[src/rtl/counter_arbiter.sv]
// Round-robin share of one up-counter timer across NUM_REQ requesters; grant 1 cycle after request, done D cycles later.
// enable_i low stalls the count; requests are sampled only in IDLE. COUNTER_ARBITER_ABORT_EN: dropping req mid-count aborts.
module counter_arbiter #(
  parameter int NUM_REQ           = 4,
  parameter int MAX_COUNTER_VALUE = 160,
  localparam int CNT_W            = $clog2(MAX_COUNTER_VALUE + 1),
  localparam int ID_W             = $clog2(NUM_REQ)
) (
  input  logic                     clock_i,
  input  logic                     reset_n_i,
  input  logic                     enable_i,
  input  logic [NUM_REQ-1:0]       req_i,
  input  logic [NUM_REQ*CNT_W-1:0] duration_i,
  output logic [NUM_REQ-1:0]       grant_o,
  output logic [NUM_REQ-1:0]       done_o,
  output logic                     busy_o,
  output logic [ID_W-1:0]          active_id_o,
  output logic [CNT_W-1:0]         counter_val_o
);

  typedef enum logic [1:0] {IDLE, COUNT, DONE} state_t;

  state_t             state_q, state_d;
  logic [NUM_REQ-1:0] grant_q, grant_d;
  logic [ID_W-1:0]    active_id_q, active_id_d, win_id;
  logic [CNT_W-1:0]   cnt_q, cnt_d, dur_q, dur_d, dur_raw, dur_win;
  logic               win_vld;
  logic               abort;

  // Descending scan so the requester closest after the last grantee is written last and wins.
  always_comb begin
    win_vld = 1'b0;
    win_id  = '0;
    for (int i = NUM_REQ; i >= 1; i--) begin
      if (req_i[(int'(active_id_q) + i) % NUM_REQ]) begin
        win_vld = 1'b1;
        win_id  = ID_W'((int'(active_id_q) + i) % NUM_REQ);
      end
    end
  end

  assign dur_raw = duration_i[int'(win_id)*CNT_W +: CNT_W];

  always_comb begin
    dur_win = dur_raw;
    if (dur_raw > CNT_W'(MAX_COUNTER_VALUE)) begin
      dur_win = CNT_W'(MAX_COUNTER_VALUE);
    end else if (dur_raw == '0) begin
      dur_win = CNT_W'(1);
    end
  end

`ifdef COUNTER_ARBITER_ABORT_EN
  assign abort = ~req_i[active_id_q];
`else
  assign abort = 1'b0;
`endif

  always_comb begin
    state_d     = state_q;
    grant_d     = grant_q;
    active_id_d = active_id_q;
    cnt_d       = cnt_q;
    dur_d       = dur_q;
    case (state_q)
      IDLE: begin
        if (win_vld) begin
          state_d     = COUNT;
          grant_d     = NUM_REQ'(1) << win_id;
          active_id_d = win_id;
          cnt_d       = '0;
          dur_d       = dur_win;
        end
      end
      COUNT: begin
        if (abort) begin
          state_d = IDLE;
          grant_d = '0;
          cnt_d   = '0;
        end else if (enable_i) begin
          if (cnt_q == dur_q - CNT_W'(1)) begin
            cnt_d   = dur_q;
            state_d = DONE;
          end else begin
            cnt_d = cnt_q + CNT_W'(1);
          end
        end
      end
      DONE: begin
        state_d = IDLE;
        grant_d = '0;
        cnt_d   = '0;
      end
      default: begin
        state_d = IDLE;
        grant_d = '0;
        cnt_d   = '0;
      end
    endcase
  end

  always_ff @(posedge clock_i or negedge reset_n_i) begin
    if (!reset_n_i) begin
      state_q     <= IDLE;
      grant_q     <= '0;
      active_id_q <= ID_W'(NUM_REQ - 1);
      cnt_q       <= '0;
      dur_q       <= '0;
    end else begin
      state_q     <= state_d;
      grant_q     <= grant_d;
      active_id_q <= active_id_d;
      cnt_q       <= cnt_d;
      dur_q       <= dur_d;
    end
  end

  assign grant_o       = grant_q;
  assign done_o        = (state_q == DONE) ? grant_q : '0;
  assign busy_o        = (state_q != IDLE);
  assign active_id_o   = active_id_q;
  assign counter_val_o = cnt_q;

endmodule

[config.mk]
export PLATFORM = asap7
export DESIGN_NAME = counter_arbiter
export DESIGN_NICKNAME = d
export VERILOG_FILES = /design/src/rtl/counter_arbiter.sv
export SDC_FILE = /design/constraint.sdc
export NUM_CORES = 1
export LEC_CHECK = 0
export BUFFER_PORTS_ARGS = -buffer_cell BUFx2_ASAP7_75t_R
export CORE_MARGIN = 1.5
export CORE_UTILIZATION = 50
export CORNER = TC
export CTS_CLUSTER_DIAMETER = 25
export DETAILED_ROUTE_END_ITERATION = 8
export PLACE_DENSITY = 0.84
export SLEW_MARGIN = 25
export SYNTH_ARGS = -nofsm -noshare
export SYNTH_HDL_FRONTEND = slang
export SYNTH_SLANG_ARGS = --single-unit
[constraint.sdc]
# times in ps, capacitances in fF
create_clock -name clock_i -period 425 [get_ports clock_i]
set_input_delay 21.25 -clock clock_i [delete_from_list [all_inputs] [get_ports clock_i]]
set_output_delay 21.25 -clock clock_i [all_outputs]
set_load 5 [all_outputs]
==> impl_metrics.ini <==
[outcome]
status = finished clean

[yosys]
synth_cell_types = 33
syn_area_per_cell_um2 = 0.133
ys_warn_count = 1
synth_seq_cells = 24
yosysSeqAreaShare_pct = 34.0
syn_inst = 201
syn_area_um2 = 26.8

[cells_and_area]
design_area_um2 = 33.6
regArea_um2 = 9.10
final_cell_mix = BUFx2, AND2x2, DFFASRHQNx1, TIEHIx1, INVx1
final_common_cell = BUFx2
multi_input_area_um2 = 15.9
diodes = 0
fill_cells = 297
fin_nets = 325
syn2layout_area_growth_pct = 25.4
final_util_pct = 65.6
drive_gt1_share_pct = 43.9

[critical_path]
worstPathRequired_ps = 456
setup.worst_path.end_class = flop
cpMaxStageDelayCell = DFFASRHQNx1
reg2reg_depth = 8
r2r_end = dur_q[1]$_DFFE_PN0P_
cp_num_cells = 8
r2r-start = active_id_o[1]$_DFFE_PN1P_
critPathBufInv = 1
critPathLaunch = active_id_o[1]$_DFFE_PN1P_
rrSetupSlack_ps = 53
critPathMaxStageDelay_ps = 83
worstPathArrival_ps = 404
critPathKind = reg -> reg
critical_path.top_delay_family = compound AO/OA/AOI/OAI gates
crit_end = dur_q[1]$_DFFE_PN0P_
start_kind = flop
path_cells = INVx4, OA211x2, OR3x1, AO221x1, AND2x2, OR4x1, OA31x2, OAI22x1
crit_fanout = 10

[grt]
grt.busiest_layer = M2
grt_util_m4_pct = 3.20
gr-usage-m3_pct = 13.1
grt_pass1_vias = 2063
grt_use_total_pct = 6.59
gr-usage-m2_pct = 13.9
grt_pass1_wl_um = 948
grt_max_degree = 23
overflow = 0

[placed_design]
post-place-ws_ps = 58.7
gp_congestion = 0.511
postPlaceCellArea_um2 = 32.9
dpl.hpwl_um = 475
io_buffers = 57

[routing]
wl_um = 568
viasPerCell = 6.36
ant_nets = 0
drc = 0
drt_iter0_markers = 61
firstDrtPassIters = 4
vias = 2142
post_drt_wl_per_cell_um = 1.69

[die]
rows = 26
core_um2 = 51.2
ios = 58
floorplan.initialDensity_pct = 52.3
die_h_um = 10.3
dieArea_um2 = 106
die_w_um = 10.3

[clocking]
tritoncts = built
cts_max_path_buffers = 2
h-tree-depth = 1
cts_made_buffers = 3
clk_root_buffer_cell = BUFx2
clkLatencyLatePin_ps = 51
path_clk_slew_ps = 45
postCtsSetupBuffers = 0
cts.sinks = 24

[min_path]
hold_path.class = in -> async

[pwr]
p_leak_nw = 23.4
powerDensity_nw_per_um2 = 14200
vdd_drop_max_v = 0.00314

[sta]
worst_slew_pin_slew_ps = 108
slew_violations = 0
min_period_over_period_pct = 87.6
rsz0062_at_grt = false
finalClockSkew_ps = 5.51
slew-limit-headroom_pct = 66.4
min_period_ps = 372
hold_violations = 0
setup_tns_ps = 0
worst_slack_ps = 52.5
setup_violations = 0
fmax_mhz = 2680

[run]
maxCapViolCount = 0
## layer usage
metal	share of wire, %	wire length (um)
M2	37	208
M3	48	274
M4	11	65
M5	3.3	19
M6	0	0
M7	0	0
## registers in the layout (all words and copies together) (netlist names)
name,count
state_q,2
counter_val_o,8
dur_q,8
active_id_o,2
grant_o,4
## cells in the mapped netlist
cell / instances / share of area [%]
AND2x2: 24 / 7.8
DFFASRHQNx1: 24 / 34
INVx1: 23 / 3.8
AO21x1: 20 / 6.5
AND3x1: 14 / 4.6
NAND2x1: 12 / 3.9
OAI22x1: 11 / 6.0
XNOR2x2: 8 / 4.8
OAI21x1: 6 / 2.6
NOR2x1: 5 / 1.6
OA21x2: 5 / 1.9
OR4x1: 5 / 1.9
AO32x1: 4 / 1.7
OA211x2: 4 / 1.7
OR2x2: 4 / 1.3
XOR2x2: 4 / 2.4
OA22x2: 3 / 1.6
AND4x1: 2 / 0.76
AO221x1: 2 / 1.1
AO221x2: 2 / 1.2
AOI21x1: 2 / 0.87
BUFx2: 2 / 0.54
BUFx3: 2 / 0.65
BUFx6f: 2 / 1.1
OA31x2: 2 / 1.6
OR3x1: 2 / 0.65
AOI221x1: 1 / 0.76
AOI22x1: 1 / 0.54
INVx4: 1 / 0.33
NOR3x1: 1 / 0.60
OR3x2: 1 / 0.38
OR5x1: 1 / 0.44
TIEHIx1: 1 / 0.16
## timing repair
| action | CTS | global route |
|---|---|---|
| hold buffers | 5 | 0 |
| hold endpoints to repair | 25 | 0 |
| endpoints found under the setup margin | 0 | 0 |
| resized for setup | 0 | 0 |
## worst reg2reg max path, stage delays in order (launching register included)
cell,delay (ps)
DFFASRHQNx1,83
INVx4,14
OA211x2,43
OR3x1,54
AO221x1,47
AND2x2,24
OR4x1,39
OA31x2,33
OAI22x1,17
## per-stage QoR
| step | total power, W | hold slack (ps) | cells |
|---|---|---|---|
| floorplan | 0.000409 | -5.42 | 224 |
| global placement | 0.000444 | 41.1 | 328 |
| detailed placement | 0.000448 | 41.8 | 328 |
| CTS | 0.000477 | 1.17 | 337 |
| global route | 0.000494 | 0.683 | 337 |
| finish | 0.000476 | 0.579 | 337 |
## final cells by class
cell class	count	share of cell area, %
tie cells	24	3.13
clock buffers	3	0.651
flip-flops and latches	24	27.1
well taps	52	4.52
multi-input cells	146	47.4
inverters	24	3.26
clock inverters	1	0.217
repair buffers	63	13.7
## worst min-delay path by stage
| stage | endpoint | slack, ps | cells past startpoint |
|---|---|---|---|
| after detailed placement | counter_val_o[5]$_DFFE_PN0P_ | 42 | 1 |
| after CTS | active_id_o[0]$_DFFE_PN1P_ | 1 | 4 |
| after global placement | counter_val_o[7]$_DFFE_PN0P_ | 41 | 1 |
| final | active_id_o[0]$_DFFE_PN1P_ | 0.6 | 4 |
| after floorplan | active_id_o[0]$_DFFE_PN1P_ | -5 | 0 |
| after global routing | active_id_o[0]$_DFFE_PN1P_ | 0.7 | 4 |
## report_power, final
group	internal, W	switching [W]
Sequential	0.0000959	0.0000333
Clock	0.00000836	0.0000215
Combinational	0.000155	0.000161
Total	0.000260	0.000216
## kinds of logic (layout without fill, tap and decap cells)
logic type	after synthesis	after routing	share of synthesized area (%)
other cells	1	24	0.163
flops	24	24	34.0
xor+xnor	12	12	7.19
buf+inv	30	91	6.37
compound gates	63	63	28.3
simple gates	71	71	24.0
(Power assumes the default switching activity.)
